## src/rtl/input_port_buffer.sv

```systemverilog
// Mesh router input port: flit FIFO with XY route computation and packet FSM.
// Optional INPUT_PORT_STATS_EN adds a 16-bit count of TAIL flits popped.
module input_port_buffer #(
    parameter int         DEPTH       = 4,
    parameter logic [1:0] ROUTER_ADDR = 2'b01
) (
    input  logic        clk,
    input  logic        rst,
    input  logic [31:0] in_flit,
    input  logic        in_valid,
    output logic        in_ready,
    output logic [31:0] out_flit,
    output logic [2:0]  flit_type,
    output logic [11:0] length,
    output logic [4:0]  req,
    input  logic        grant,
`ifdef INPUT_PORT_STATS_EN
    output logic [15:0] pkt_count,
`endif
    output logic        err
);

    localparam int AW = $clog2(DEPTH);
    localparam int CW = $clog2(DEPTH + 1);

    typedef enum logic {IDLE, ROUTED} state_t;

    logic [31:0]   mem [DEPTH];
    logic [AW-1:0] rd_ptr;
    logic [AW-1:0] wr_ptr;
    logic [CW-1:0] count;
    state_t        state;
    state_t        next_state;
    logic [4:0]    rt_q;
    logic [11:0]   len_q;
    logic [4:0]    route;
    logic [31:0]   head;
    logic          empty;
    logic          full;
    logic          is_hdr;
    logic          is_tail;
    logic          push;
    logic          pop;
    logic          take_hdr;
    logic          set_err;

    assign empty     = (count == '0);
    assign full      = (count == CW'(DEPTH));
    assign head      = empty ? 32'd0 : mem[rd_ptr];
    assign is_hdr    = head[29];
    assign is_tail   = head[31];
    assign in_ready  = !full;
    assign push      = in_valid && !full;
    assign out_flit  = head;
    assign flit_type = head[31:29];
    assign length    = is_hdr ? head[28:17] : len_q;

    // XY route of the head header: X resolved first, then Y, else local.
    always_comb begin
        route = 5'b10000;
        if (head[0] > ROUTER_ADDR[0])
            route = 5'b00100;
        else if (head[0] < ROUTER_ADDR[0])
            route = 5'b00001;
        else if (head[1] > ROUTER_ADDR[1])
            route = 5'b00010;
        else if (head[1] < ROUTER_ADDR[1])
            route = 5'b01000;
    end

    // Packet FSM: request generation, pop decision and error detection.
    always_comb begin
        next_state = state;
        req        = 5'b00000;
        pop        = 1'b0;
        take_hdr   = 1'b0;
        set_err    = 1'b0;
        unique case (state)
            IDLE: begin
                if (!empty) begin
                    if (is_hdr) begin
                        req = route;
                        if (grant) begin
                            pop      = 1'b1;
                            take_hdr = 1'b1;
                            if (!is_tail)
                                next_state = ROUTED;
                        end
                    end else begin
                        // Orphan flit outside a packet is dropped.
                        pop     = 1'b1;
                        set_err = 1'b1;
                    end
                end
            end
            ROUTED: begin
                if (!empty) begin
                    if (is_hdr) begin
                        // New header mid-packet: abandon packet, keep header.
                        set_err    = 1'b1;
                        next_state = IDLE;
                    end else begin
                        req = rt_q;
                        if (grant) begin
                            pop = 1'b1;
                            if (is_tail)
                                next_state = IDLE;
                        end
                    end
                end
            end
            default: next_state = IDLE;
        endcase
    end

    // FIFO storage; contents are masked by the count, so no reset needed.
    always_ff @(posedge clk) begin
        if (push)
            mem[wr_ptr] <= in_flit;
    end

    // Pointers and occupancy; pointers wrap naturally at power-of-2 depth.
    always_ff @(posedge clk or negedge rst) begin
        if (!rst) begin
            rd_ptr <= '0;
            wr_ptr <= '0;
            count  <= '0;
        end else begin
            if (push)
                wr_ptr <= wr_ptr + AW'(1);
            if (pop)
                rd_ptr <= rd_ptr + AW'(1);
            case ({push, pop})
                2'b10:   count <= count + CW'(1);
                2'b01:   count <= count - CW'(1);
                default: count <= count;
            endcase
        end
    end

    // FSM state, latched route/length and sticky error flag.
    always_ff @(posedge clk or negedge rst) begin
        if (!rst) begin
            state <= IDLE;
            rt_q  <= '0;
            len_q <= '0;
            err   <= 1'b0;
        end else begin
            state <= next_state;
            if (take_hdr) begin
                rt_q  <= route;
                len_q <= head[28:17];
            end
            if (set_err)
                err <= 1'b1;
        end
    end

`ifdef INPUT_PORT_STATS_EN
    // Completed-packet counter, one step per TAIL leaving the FIFO.
    always_ff @(posedge clk or negedge rst) begin
        if (!rst)
            pkt_count <= '0;
        else if (pop && is_tail)
            pkt_count <= pkt_count + 16'd1;
    end
`endif

endmodule
```

## config.mk

```make
export PLATFORM = asap7
export DESIGN_NAME = input_port_buffer
export DESIGN_NICKNAME = d
export VERILOG_FILES = /design/src/rtl/input_port_buffer.sv
export SDC_FILE = /design/constraint.sdc
export NUM_CORES = 1
export LEC_CHECK = 0
export BUFFER_PORTS_ARGS = -buffer_cell BUFx2_ASAP7_75t_R
export CORE_UTILIZATION = 62
export CORNER = TC
export DETAILED_ROUTE_END_ITERATION = 6
export PLACE_DENSITY_LB_ADDON = 0.08
export SYNTH_ARGS = -nofsm -noshare
export SYNTH_HDL_FRONTEND = slang
export SYNTH_SLANG_ARGS = --single-unit
```

## constraint.sdc

```tcl
# times in ps, capacitances in fF
create_clock -name clk -period 760 [get_ports clk]
set_clock_uncertainty 10 [all_clocks]
set_input_delay 152 -clock clk [delete_from_list [all_inputs] [get_ports clk]]
set_output_delay 152 -clock clk [all_outputs]
set_load 2 [all_outputs]
```

## asap7_excerpts/config.mk

```make
# From asap7/config.mk (excerpt)
# A value set with ?= is a default, which the design's own settings replace.
export DONT_USE_CELLS          = *x1p*_ASAP7* *xp*_ASAP7*
export DONT_USE_CELLS          += SDF* ICG*
export MIN_ROUTING_LAYER       ?= M2
export MIN_CLK_ROUTING_LAYER   ?= M4
export MAX_ROUTING_LAYER       ?= M7
```

## asap7_excerpts/tech.lef

```lef
# From asap7/lef/asap7_tech_1x_201209.lef (excerpt)
LAYER M1
  TYPE ROUTING ;
  DIRECTION VERTICAL ;
  PITCH 0.036 ;
  WIDTH 0.018 ;
END M1
LAYER M2
  TYPE ROUTING ;
  DIRECTION HORIZONTAL ;
  WIDTH 0.018 ;
  PITCH 0.045 0.036 ;
END M2
LAYER M3
  TYPE ROUTING ;
  DIRECTION VERTICAL ;
  PITCH 0.036 ;
  WIDTH 0.018 ;
END M3
LAYER M4
  TYPE ROUTING ;
  DIRECTION HORIZONTAL ;
  PITCH 0.048 ;
  WIDTH 0.024 ;
END M4
LAYER M5
  TYPE ROUTING ;
  DIRECTION VERTICAL ;
  PITCH 0.048 ;
  WIDTH 0.024 ;
END M5
LAYER M6
  TYPE ROUTING ;
  DIRECTION HORIZONTAL ;
  PITCH 0.064 ;
  WIDTH 0.032 ;
END M6
LAYER M7
  TYPE ROUTING ;
  DIRECTION VERTICAL ;
  PITCH 0.064 ;
  WIDTH 0.032 ;
  TYPE ROUTING ;
  DIRECTION VERTICAL ;
END M7
# From asap7/lef/asap7sc7p5t_28_R_1x_220121a.lef (excerpt)
SITE asap7sc7p5t
  CLASS CORE ;
  SIZE 0.054 BY 0.270 ;
END asap7sc7p5t
```

## asap7_excerpts/setRC.tcl

```tcl
# From asap7/setRC.tcl (excerpt)
# Resistance in kohm and capacitance in fF, per um of wire. Final timing uses extracted values instead.
set_layer_rc -layer M2 -resistance 4.62311E-02 -capacitance 1.84542E-01
set_layer_rc -layer M3 -resistance 3.63251E-02 -capacitance 1.53955E-01
set_layer_rc -layer M4 -resistance 2.03083E-02 -capacitance 1.89434E-01
set_layer_rc -layer M5 -resistance 1.93005E-02 -capacitance 1.71593E-01
set_layer_rc -layer M6 -resistance 1.18619E-02 -capacitance 1.76146E-01
set_layer_rc -layer M7 -resistance 1.25311E-02 -capacitance 1.47030E-01
set_wire_rc -signal -resistance 3.23151E-02 -capacitance 1.73323E-01
set_wire_rc -clock -resistance 5.13971E-02 -capacitance 1.44549E-01
```

## asap7_excerpts/cells.lib

```liberty
/* Excerpt of the cell library that the flow read, with its values unchanged. Cells: for some kinds
   of gate, the type with the most instances after synthesis of run 1. Some cells of the worst setup
   path after synthesis of run 1 are included. Some of that path's arcs have their delay table, in
   full. Where several tables fit an arc's edges, the slowest sets its delay; tables that set no
   delay on this path are left out. Further tables are examples, with their first few index points
   only. All files have the units and conditions of the first. Everything else is left out. */
/* asap7/lib/NLDM/asap7sc7p5t_AO_RVT_TT_nldm_211120.lib.gz */
library (asap7sc7p5t_AO_RVT_TT_nldm_211120) {
  delay_model : table_lookup;
  capacitive_load_unit (1,ff);
  leakage_power_unit : "1pW";
  time_unit : "1ps";
  voltage_unit : "1V";
  nom_temperature : 25;
  nom_voltage : 0.7;
  operating_conditions (PVT_0P7V_25C) {
    process : 1;
    temperature : 25;
    voltage : 0.7;
  }
  cell (AO21x1_ASAP7_75t_R) {
    area : 0.08748;
    leakage_power () {
      value : 121.333;
    }
    pin (Y) {
      direction : output;
      function : "(A1 * A2) + (B)";
      max_capacitance : 46.08;
    }
    pin (A1) {
      direction : input;
      capacitance : 0.556025;
      rise_capacitance : 0.556025;
      fall_capacitance : 0.547479;
    }
    pin (A2) {
      direction : input;
      capacitance : 0.57002;
      rise_capacitance : 0.57002;
      fall_capacitance : 0.56961;
    }
    pin (B) {
      direction : input;
      capacitance : 0.570737;
      rise_capacitance : 0.56451;
      fall_capacitance : 0.570737;
    }
  }
}
/* asap7/lib/NLDM/asap7sc7p5t_INVBUF_RVT_TT_nldm_220122.lib.gz */
library (asap7sc7p5t_INVBUF_RVT_TT_nldm_211120) {
  lu_table_template (delay_template_7x7_x1) {
    variable_1 : input_net_transition;
    variable_2 : total_output_net_capacitance;
  }
  cell (BUFx6f_ASAP7_75t_R) {
    area : 0.1458;
    pin (Y) {
      direction : output;
      function : "A";
      max_capacitance : 184.32;
      timing () {
        related_pin : "A";
        timing_sense : positive_unate;
        timing_type : combinational;
        cell_rise (delay_template_7x7_x1) {
          index_1 ("5, 10, 20, 40, 80, 160, 320");
          index_2 ("2.88, 5.76, 11.52, 23.04, 46.08, 92.16, 184.32");
          values ( \
            "14.6889, 17.1104, 21.3629, 29.3102, 44.8283, 75.684, 137.297", \
            "16.4199, 18.8364, 23.095, 31.0416, 46.5694, 77.4367, 139.047", \
            "19.7255, 22.1322, 26.3731, 34.3126, 49.7557, 80.5637, 142.182", \
            "24.7103, 27.1907, 31.4782, 39.4574, 54.9336, 85.8037, 147.427", \
            "31.5073, 34.1041, 38.4662, 46.4557, 61.9693, 92.7839, 154.335", \
            "40.4254, 43.3018, 47.886, 55.9021, 71.342, 102.21, 164.215", \
            "51.7087, 55.0676, 60.1395, 68.4044, 83.7605, 114.497, 176.085" \
          );
        }
      }
    }
    pin (A) {
      direction : input;
      capacitance : 1.20287;
      rise_capacitance : 1.20169;
      fall_capacitance : 1.20287;
    }
  }
  cell (INVx1_ASAP7_75t_R) {
    area : 0.04374;
    leakage_power () {
      value : 51.1588;
    }
    pin (Y) {
      direction : output;
      function : "!A";
      max_capacitance : 46.08;
    }
    pin (A) {
      direction : input;
      capacitance : 0.619928;
      rise_capacitance : 0.619928;
      fall_capacitance : 0.619647;
    }
  }
}
/* asap7/lib/NLDM/asap7sc7p5t_OA_RVT_TT_nldm_211120.lib.gz */
library (asap7sc7p5t_OA_RVT_TT_nldm_211120) {
  lu_table_template (delay_template_7x7_x1) {
    variable_1 : input_net_transition;
    variable_2 : total_output_net_capacitance;
  }
  cell (OA211x2_ASAP7_75t_R) {
    area : 0.11664;
    pin (Y) {
      direction : output;
      function : "(A1 * B * C) + (A2 * B * C)";
      max_capacitance : 92.16;
      timing () {
        related_pin : "B";
        timing_sense : positive_unate;
        timing_type : combinational;
        when : "(A1 * A2 * C)";
        cell_fall (delay_template_7x7_x1) {
          index_1 ("5, 10, 20, 40, 80, 160, 320");
          index_2 ("1.44, 2.88, 5.76, 11.52, 23.04, 46.08, 92.16");
          values ( \
            "35.09, 39.0991, 45.5272, 56.2338, 75.6081, 113.393, 188.486", \
            "36.8354, 40.8781, 47.2683, 57.9714, 77.4708, 115.231, 190.341", \
            "40.1358, 44.159, 50.5925, 61.3056, 80.8182, 118.601, 193.693", \
            "47.7278, 51.6978, 58.1822, 68.9126, 88.4301, 126.244, 201.343", \
            "61.6576, 65.7377, 72.195, 82.9658, 102.491, 140.269, 215.308", \
            "82.877, 87.5061, 94.5731, 105.796, 125.486, 163.275, 238.28", \
            "113.474, 118.779, 126.622, 138.773, 158.961, 196.839, 271.905" \
          );
        }
      }
    }
    pin (A1) {
      direction : input;
      capacitance : 0.488092;
      rise_capacitance : 0.483123;
      fall_capacitance : 0.488092;
    }
    pin (A2) {
      direction : input;
      capacitance : 0.516908;
      rise_capacitance : 0.516651;
      fall_capacitance : 0.516908;
    }
    pin (B) {
      direction : input;
      capacitance : 0.393812;
      rise_capacitance : 0.393812;
      fall_capacitance : 0.387549;
    }
    pin (C) {
      direction : input;
      capacitance : 0.404454;
      rise_capacitance : 0.404454;
      fall_capacitance : 0.395856;
    }
  }
}
/* asap7/lib/NLDM/asap7sc7p5t_SEQ_RVT_TT_nldm_220123.lib */
library (asap7sc7p5t_SEQ_RVT_TT_nldm_220123) {
  lu_table_template (delay_template_7x7) {
    variable_1 : input_net_transition;
    variable_2 : total_output_net_capacitance;
  }
  power_lut_template (passive_power_template_7x1) {
    variable_1 : input_transition_time;
  }
  cell (DFFASRHQNx1_ASAP7_75t_R) {
    area : 0.37908;
    pin (QN) {
      direction : output;
      function : "IQN";
      max_capacitance : 46.08;
      timing () {
        related_pin : "CLK";
        timing_sense : non_unate;
        timing_type : rising_edge;
        cell_rise (delay_template_7x7) {
          index_1 ("5, 10, 20, 40, 80, 160, 320");
          index_2 ("0.72, 1.44, 2.88, 5.76, 11.52, 23.04, 46.08");
          values ( \
            "51.286, 56.4726, 65.0016, 79.1087, 103.387, 149.391, 240.437", \
            "53.0107, 58.1956, 66.7304, 80.8384, 105.117, 151.12, 242.151", \
            "56.3661, 61.5683, 70.0939, 84.197, 108.496, 154.343, 245.679", \
            "61.9452, 67.1315, 75.668, 89.7751, 114.05, 160.054, 251.087", \
            "69.8395, 75.034, 83.5705, 97.6775, 121.97, 167.944, 259.157", \
            "80.5917, 85.7686, 94.3048, 108.414, 132.658, 178.637, 269.669", \
            "94.6007, 99.7828, 108.309, 122.414, 146.703, 192.672, 283.54" \
          );
        }
      }
    }
    pin (CLK) {
      direction : input;
      capacitance : 0.462899;
      rise_capacitance : 0.462899;
      fall_capacitance : 0.461096;
    }
    pin (D) {
      direction : input;
      capacitance : 0.561679;
      rise_capacitance : 0.561679;
      fall_capacitance : 0.558755;
    }
    pin (RESETN) {
      direction : input;
      capacitance : 0.73979;
      rise_capacitance : 0.73979;
      fall_capacitance : 0.737324;
    }
    pin (SETN) {
      direction : input;
      capacitance : 1.07945;
      rise_capacitance : 1.07724;
      fall_capacitance : 1.07945;
    }
    ff (IQN,IQNN) {
      clear : "!SETN";
      clocked_on : "CLK";
      next_state : "!D";
      preset : "!RESETN";
    }
  }
  cell (DFFHQNx1_ASAP7_75t_R) {
    area : 0.2916;
    leakage_power () {
      value : 229.737;
    }
    pin (QN) {
      direction : output;
      function : "IQN";
      max_capacitance : 46.08;
    }
    pin (CLK) {
      direction : input;
      capacitance : 0.474736;
      rise_capacitance : 0.474467;
      fall_capacitance : 0.474736;
      internal_power () {
        when : "(!D * !QN)";
        fall_power (passive_power_template_7x1) {
          index_1 ("5, 10");
          values ( \
            "0.573837, 0.570405" \
          );
        }
      }
    }
    pin (D) {
      direction : input;
      capacitance : 0.558822;
      rise_capacitance : 0.558822;
      fall_capacitance : 0.555706;
    }
    ff (IQN,IQNN) {
      clocked_on : "CLK";
      next_state : "!D";
    }
  }
}
/* asap7/lib/NLDM/asap7sc7p5t_SIMPLE_RVT_TT_nldm_211120.lib.gz */
library (asap7sc7p5t_SIMPLE_RVT_TT_nldm_211120) {
  power_lut_template (power_template_7x7_x1) {
    variable_1 : input_transition_time;
    variable_2 : total_output_net_capacitance;
  }
  cell (NAND2x1_ASAP7_75t_R) {
    area : 0.08748;
    leakage_power () {
      value : 91.2355;
    }
    pin (Y) {
      direction : output;
      function : "(!A) + (!B)";
      max_capacitance : 46.08;
    }
    pin (A) {
      direction : input;
      capacitance : 0.990183;
      rise_capacitance : 0.990183;
      fall_capacitance : 0.953971;
    }
    pin (B) {
      direction : input;
      capacitance : 0.990331;
      rise_capacitance : 0.988843;
      fall_capacitance : 0.990331;
    }
  }
  cell (NOR2x1_ASAP7_75t_R) {
    area : 0.08748;
    leakage_power () {
      value : 82.0628;
    }
    pin (Y) {
      direction : output;
      function : "(!A * !B)";
      max_capacitance : 46.08;
      internal_power () {
        related_pin : "B";
        rise_power (power_template_7x7_x1) {
          index_1 ("5, 10, 20");
          index_2 ("0.72, 1.44, 2.88");
          values ( \
            "0.228081, 0.232551, 0.235763", \
            "0.22085, 0.227728, 0.229636", \
            "0.215885, 0.21955, 0.223622" \
          );
        }
      }
    }
    pin (A) {
      direction : input;
      capacitance : 1.00136;
      rise_capacitance : 0.963743;
      fall_capacitance : 1.00136;
    }
    pin (B) {
      direction : input;
      capacitance : 1.01718;
      rise_capacitance : 1.01718;
      fall_capacitance : 1.01471;
    }
  }
}
```

; Cells and area after synthesis of run 1, for the excerpt's cell types
[synth_cells_by_type]
columns = cell, count, total_area_um2
row1 = DFFHQNx1, 128, 37.325
row2 = NOR2x1, 124, 10.848
row3 = AO21x1, 91, 7.961
row4 = NAND2x1, 70, 6.124
row5 = INVx1, 63, 2.756
row6 = OA211x2, 55, 6.415
row7 = DFFASRHQNx1, 24, 9.098
row8 = BUFx6f, 9, 1.312
row9 = other types (30), 275, 29.393
row10 = all cells, 839, 111.231

; Worst setup path after synthesis of run 1, arc by arc
; Ideal clock, no wire load.
[synth_launch]
kind = reg-to-output
launch_clock_arrival_ps = 0.0
[synth_arcs]
columns = cell, pins, edges, input_slew_ps, output_load_fF, cell_delay_ps
row1 = DFFASRHQNx1, CLK->QN, rise->rise, 0.0, 2.34, 60.1
row2 = BUFx12f, A->Y, rise->rise, 34.5, 10.81, 26.0
row3 = BUFx3, A->Y, rise->rise, 14.1, 6.21, 25.7
row4 = BUFx6f, A->Y, rise->rise, 22.3, 7.45, 24.0
row5 = BUFx3, A->Y, rise->rise, 15.4, 9.89, 31.1
row6 = NAND2x1, A->Y, rise->fall, 32.9, 0.39, 11.0
row7 = OA211x2, B->Y, fall->fall, 11.1, 0.55, 34.7
row8 = OA21x2, A1->Y, fall->fall, 12.5, 2.53, 28.4
row9 = BUFx2, A->Y, fall->fall, 15.0, 2.00, 23.2
[synth_capture]
t_arrival_ps = 264.1
t_required_ps = 598.0
path_slack_ps = 333.9

==> flow_metrics.tcl, run 1 <==
set metrics [dict create \
    synth.distinct_cells 38 \
    maxSlewViolCount 0 \
    gr-total-overflow 0 \
    drive_gt1_share_pct 36.1 \
    area_growth_pct 9.00 \
    max_freq_ghz 1.50 \
    final_hold_viol_count 0 \
    start_util_pct 63.0 \
    seqCellArea_um2 46.4 \
    ios 90 \
    cts-root-buf "BUFx4" \
    cellPowerDensity_nw_per_um2 13900 \
    synthFlopType "DFFHQNx1" \
    path_class "reg -> out" \
    worst_pin_slew_ps 234 \
    dr_total_vias 7209 \
    fin_crit_sh_pct 87.6 \
    grt_usage_pct 10.1 \
    synthesis.instances 839 \
    avgSynthCellArea_um2 0.133 \
    fill_cells 939 \
    finalCoreUtilization_pct 68.7 \
    outcome "finished, final reports clean" \
    rows 49 \
    dp_slack_ps 182 \
    dp_hpwl_um 1290 \
    leakagePower_uw 0.0962 \
    n_antenna_cell 0 \
    path_clk_slew_ps 15 \
    async_flop_share_pct 15.8 \
    grt_max_degree 118 \
    r2r_slack_ps 295 \
    multi_input_area_um2 53.5 \
    grt_first_pass_wirelength_um 3170 \
    cts_buffers 17 \
    yosysWarnings 1 \
    first_global_vias 6736 \
    core-area_um2 176 \
    vias_per_cell 7.08 \
    place_area_um2 114 \
    io_buffers 87 \
    die-height_um 15.4 \
    min_path_type "reg -> reg" \
    ctsHoldBuffers 0 \
    design_area_um2 121 \
    maxCapViolCount 0 \
    arrival_ps 504 \
    ir_drop_mv 4.25 \
    crit_required_ps 598 \
    die_w_um 15.4 \
    clkLatencyLatePin_ps 84 \
    seq_area_frac_synth_pct 41.7 \
    wl_um 1960 \
    finalSetupViolCount 0 \
    first_pass_iters 4 \
    ant_nets 0 \
    setup_tns_ps 0 \
    syn_area_um2 111 \
    crit_fanout 37 \
    wl_per_cell_um 1.93 \
    max-clock-path-buffers 2 \
    fin_nets 943 \
    worst_slack_ps 94.0 \
    drc 0 \
    gp_congestion 0.552 \
    postCtsSetupRepairBufs 0 \
    period_needed_ps 666 \
    cts_tree "built" \
    cts_sinks 152 \
    maxSlewHeadroom_pct 26.8 \
    dieArea_um2 237 \
    endpoint_kind "primary output" \
    rsz0062_at_grt "no" \
    cts.repair.resized 0 \
    ys_ff_latch 152 \
    ctsHtreeMaxLevel 4 \
    drtIter0Drc 144 \
    start_kind "register" \
]
cells in the mapped netlist (all sizes together) (2+ instances only):
| cell | number | area, µm² |
|---|---|---|
| OAI21 | 12 | 1.40 |
| DFFASRHQN | 24 | 9.10 |
| OR2 | 15 | 1.31 |
| DFFHQN | 128 | 37.3 |
| AO221 | 2 | 0.292 |
| NAND2 | 71 | 6.27 |
| AND2 | 22 | 2.10 |
| AND4 | 2 | 0.204 |
| AO32 | 2 | 0.233 |
| INV | 65 | 2.90 |
| OR4 | 3 | 0.306 |
| OA211 | 55 | 6.42 |
| AO211 | 2 | 0.467 |
| AO21 | 155 | 14.5 |
| OA21 | 38 | 3.88 |
| AOI21 | 3 | 0.350 |
| AND3 | 29 | 2.55 |
| BUF | 70 | 8.28 |
| XNOR2 | 7 | 1.15 |
| NOR2 | 124 | 10.8 |
| AOI221 | 3 | 0.612 |
routing by layer:
layer  global-route usage [%]  wire, µm  vias to the layer above  part of all wire [%]
M1                          -         -                     2889                     -
M2                       23.2       786                     3909                    40
M3                       19.9       951                      362                    48
M4                       3.15       166                       49                   8.5
M5                       3.05        59                        0                   3.0
M6                          0         0                        0                     0
M7                          0         0                        -                     0
kinds of logic after synthesis:
family / Yosys count / synth area share (%)
other cells: 2 / 0.0786
simple gates: 270 / 21.6
xor+xnor: 7 / 1.04
buf+inv: 135 / 10.1
flops: 152 / 41.7
compound gates: 273 / 25.5
worst paths after layout:
path	from	end	cells after the start
min in group asynchronous	rst	len_q[4]$_DFFE_PN0P_	1
min reg2reg	mem[1][22]$_DFFE_PP_	mem[1][22]$_DFFE_PP_	2
min	mem[1][22]$_DFFE_PP_	mem[1][22]$_DFFE_PP_	2
max in group asynchronous	rst	rd_ptr[1]$_DFFE_PN0P_	1
max	rd_ptr[1]$_DFFE_PN0P_	length[3]	6
max reg2reg	count[0]$_DFFE_PN0P_	mem[3][15]$_DFFE_PP_	6
layout by cell type (no fill, tap or decap), types with 2 or more instances in the layout:
cell type    Yosys  final
AND3x1          28     28
DFFASRHQNx1     24     24
TIELOx1          1      2
NAND2x1         70     70
TIEHIx1          1     24
XNOR2x2          5      5
AO21x1          91     91
OR2x2           15     15
AOI21x1          3      3
BUFx2           26     87
NOR2x1         124    124
OA211x2         55     55
AO221x1          2      2
INVx5            0      3
BUFx3           21      7
AND2x2          19     19
DFFHQNx1       128    128
INVx1           63     63
AND2x4           3      3
AO32x1           2      2
BUFx24           0      6
AO21x2          64     64
AND4x1           2      2
BUFx10           0     18
AOI221x1         3      3
OR4x1            3      3
XNOR2x1          2      2
OAI21x1         12     12
OA21x2          38     38
AO211x2          2      2
INVx3            2      4
where the power goes:
part           switching (µW)  internal [µW]
clock network            96.9            188
registers                97.0            448
logic                     409            448
total                     603           1080
registers in the layout, summed over array words and instances (netlist names):
register,cells
mem,128
len_q,12
count,3
rt_q,3
rd_ptr,2
wr_ptr,2
err,1
state,1
worst max-delay path, cell delays in order (launching register included):
cell and delay (ps):
DFFASRHQNx1 57, BUFx3 50, INVx3 62, AO211x2 48, AO21x1 108, OA21x2 52
BUFx2 22
layout make-up:
type | count | share of cell area, %
repair buffers | 95 | 5.86
tie cells | 26 | 0.938
flip-flops and latches | 152 | 38.3
clock buffers | 26 | 5.38
inverters | 65 | 2.39
well taps | 98 | 2.36
multi-input cells | 550 | 44.2
clock inverters | 6 | 0.637
through the flow:
step           hold slack [ps]  total power, µW  instances
4_1_cts                   55.2             1690       1018
2_1_floorplan             53.0             1320        863
3_5_place_dp              54.7             1410        986
3_3_place_gp              54.7             1400        986
5_1_grt                   57.4             1750       1018
6_report                  55.3             1690       1018
No activity file was read; power rests on OpenSTA's default activity.
==> run 2: changes to the inputs <==
--- a/config.mk
+++ b/config.mk
@@ -6,7 +6,7 @@
 export NUM_CORES = 1
 export LEC_CHECK = 0
 export BUFFER_PORTS_ARGS = -buffer_cell BUFx2_ASAP7_75t_R
-export CORE_UTILIZATION = 62
+export CORE_UTILIZATION = 59
 export CORNER = TC
 export DETAILED_ROUTE_END_ITERATION = 6
 export PLACE_DENSITY_LB_ADDON = 0.08
==> constraint.sdc (replaced) <==
# times in ps, capacitances in fF
create_clock -name clk -period 755 [get_ports clk]
set_clock_uncertainty 10 [all_clocks]
set_input_delay 151 -clock clk [delete_from_list [all_inputs] [get_ports clk]]
set_output_delay 151 -clock clk [all_outputs]
set_load 2 [all_outputs]
==> run 2 against run 1 <==
Register-to-register slack worse by 14 ps; non-clock buffer count down 2; setup slack worse by 9.1 ps; critical endpoint is now length[7]; flip-flop and latch count unchanged; utilization down 3.7 points.
==> flow_metrics.tcl, run 2 (same netlist as run 1, synthesis figures left out) <==
set metrics [dict create \
    setup_tns_ps 0 \
    drive_gt1_share_pct 35.8 \
    drc 0 \
    maxSlewViolCount 0 \
    m3_usage_pct 19.8 \
    r2r_end "mem[3][3]$_DFFE_PP_" \
    cts-root-buf "BUFx4" \
    layout_commonest_cell "DFFHQNx1" \
    min_to "mem[1][22]$_DFFE_PP_" \
    path_depth 6 \
    cts_buffers 17 \
    postCtsSetupRepairBufs 0 \
    finalCoreUtilization_pct 65.0 \
    seqPwrFrac_pct 33.0 \
    ir_drop_mv 3.61 \
    gp_congestion 0.582 \
    maxCapViolCount 0 \
    path_clk_slew_ps 15 \
    holdWs_ps 54.7 \
    grt_max_degree 118 \
    grt.m4_usage_pct 3.51 \
    cts_tree "built" \
    die_w_um 15.7 \
    final_cell_mix "DFFHQNx1 (128), NOR2x1 (124), AO21x1 (91), BUFx2 (89), NAND2x1 (70)" \
    path_class "reg -> out" \
    arrival_ps 509 \
    multi_input_area_um2 53.5 \
    vias_per_cell 7.17 \
    dieArea_um2 247 \
    leakagePower_uw 0.0943 \
    core-area_um2 184 \
    grtUsagem2_pct 23.4 \
    place_area_um2 114 \
    dr_total_vias 7282 \
    rsz0062_at_grt "no" \
    start_util_pct 60.3 \
    cts_sinks 152 \
    start_kind "register" \
    reg2reg_depth 6 \
    ctsHtreeMaxLevel 4 \
    n_antenna_cell 0 \
    largest_reg_flops 128 \
    crit_required_ps 594 \
    clockPowerShare_pct 14.9 \
    worst_pin_slew_ps 252 \
    r2r-start "count[0]$_DFFE_PN0P_" \
    rows 50 \
    maxSlewHeadroom_pct 21.2 \
    hold_start "mem[1][22]$_DFFE_PP_" \
    grt-busiest-layer "M2" \
    fin_nets 941 \
    max-clock-path-buffers 2 \
    ios 90 \
    max_freq_ghz 1.49 \
    grt_usage_pct 10.1 \
    finalSetupViolCount 0 \
    grt_first_pass_wirelength_um 3260 \
    area_growth_pct 7.79 \
    cellPowerDensity_nw_per_um2 13900 \
    first_pass_iters 4 \
    worstHoldPathCells 2 \
    switching_share_pct 36.2 \
    clkLatencyLatePin_ps 87 \
    drtIter0Drc 173 \
    fill_cells 1002 \
    first_global_vias 7020 \
    dp.cells 986 \
    fin_crit_sh_pct 88.8 \
    stdcell_count 1016 \
    outcome "finished, final reports clean" \
    r2r_slack_ps 282 \
    regMostFlops "mem" \
    cpLargestDelayFamily "compound AO/OA/AOI/OAI gates" \
    slowest_delay_ps 110 \
    wl_um 2010 \
    period_needed_ps 670 \
    critPathBufInv 2 \
    reg_top3 "mem (128), len_q (12)" \
    ctsHoldBuffers 0 \
    path_cells "BUFx6f -> AND2x4 -> AO211x2 -> AO21x1 -> OA21x2 -> BUFx2" \
    gr-total-overflow 0 \
    comb_power_share_pct 52.1 \
    endpoint_kind "primary output" \
    die-height_um 15.7 \
    wl_per_cell_um 1.98 \
    ant_nets 0 \
    final_hold_viol_count 0 \
    dp_hpwl_um 1300 \
    p_int_uw 1060 \
    design_area_um2 120 \
    cts.repair.resized 0 \
    io_buffers 87 \
    crit_path_top_delay_cell "AO21x1" \
    min_path_type "reg -> reg" \
    crit_fanout 117 \
    switchingPower_uw 602 \
    seqCellArea_um2 46.4 \
]
-- run 2: cell count changes in the layout (fill, tap and decap cells not counted), sizes merged --
cell     before  now
CKINVDC       1    0
INV          70   67
-- run 2: how the worst max path moves through the flow --
stage                     startpoint  slack (ps)            to
6_report       rd_ptr[0]$_DFFE_PN0P_          85     length[7]
5_1_grt        rd_ptr[0]$_DFFE_PN0P_          64     length[7]
4_1_cts        rd_ptr[0]$_DFFE_PN0P_          87     length[7]
3_5_place_dp   rd_ptr[0]$_DFFE_PN0P_         175     length[7]
3_3_place_gp   rd_ptr[0]$_DFFE_PN0P_         183     length[4]
2_1_floorplan  rd_ptr[0]$_DFFE_PN0P_         330  out_flit[30]
-- run 2: metrics by stage --
step                      power, µW  worst slack, ps
after floorplan                1330              330
after global placement         1410              183
after detailed placement       1420              175
after CTS                      1670             86.7
after global routing           1720             64.3
final                          1660             84.9
-- run 2: layout make-up --
cell class	instances	share of cell area (%)
multi-input cells	550	44.7
flip-flops and latches	152	38.7
tie cells	26	0.949
repair buffers	93	5.87
well taps	100	2.43
inverters	65	2.42
clock inverters	2	0.122
clock buffers	28	4.83
-- run 2: per-layer routing --
layer | up-vias | routed length, µm
M3 | 417 | 943
M7 | - | 0
M6 | 0 | 0
M1 | 2884 | -
M2 | 3924 | 783
M4 | 57 | 226
M5 | 0 | 54
-- run 2: power groups by stage --
stage | Sequential [µW] | Combinational (µW) | Clock [µW]
finish | 549 | 868 | 248
global route | 556 | 912 | 257
global placement | 555 | 856 | 0
detailed placement | 557 | 866 | 0
floorplan | 538 | 791 | 0
CTS | 550 | 870 | 249
-- run 2: tightest hold or removal path, delay by kind of cell (launching register included) --
kind | cells | cell delay, ps
compound gates | 1 | 16
simple gates | 1 | 10
flops | 1 | 52
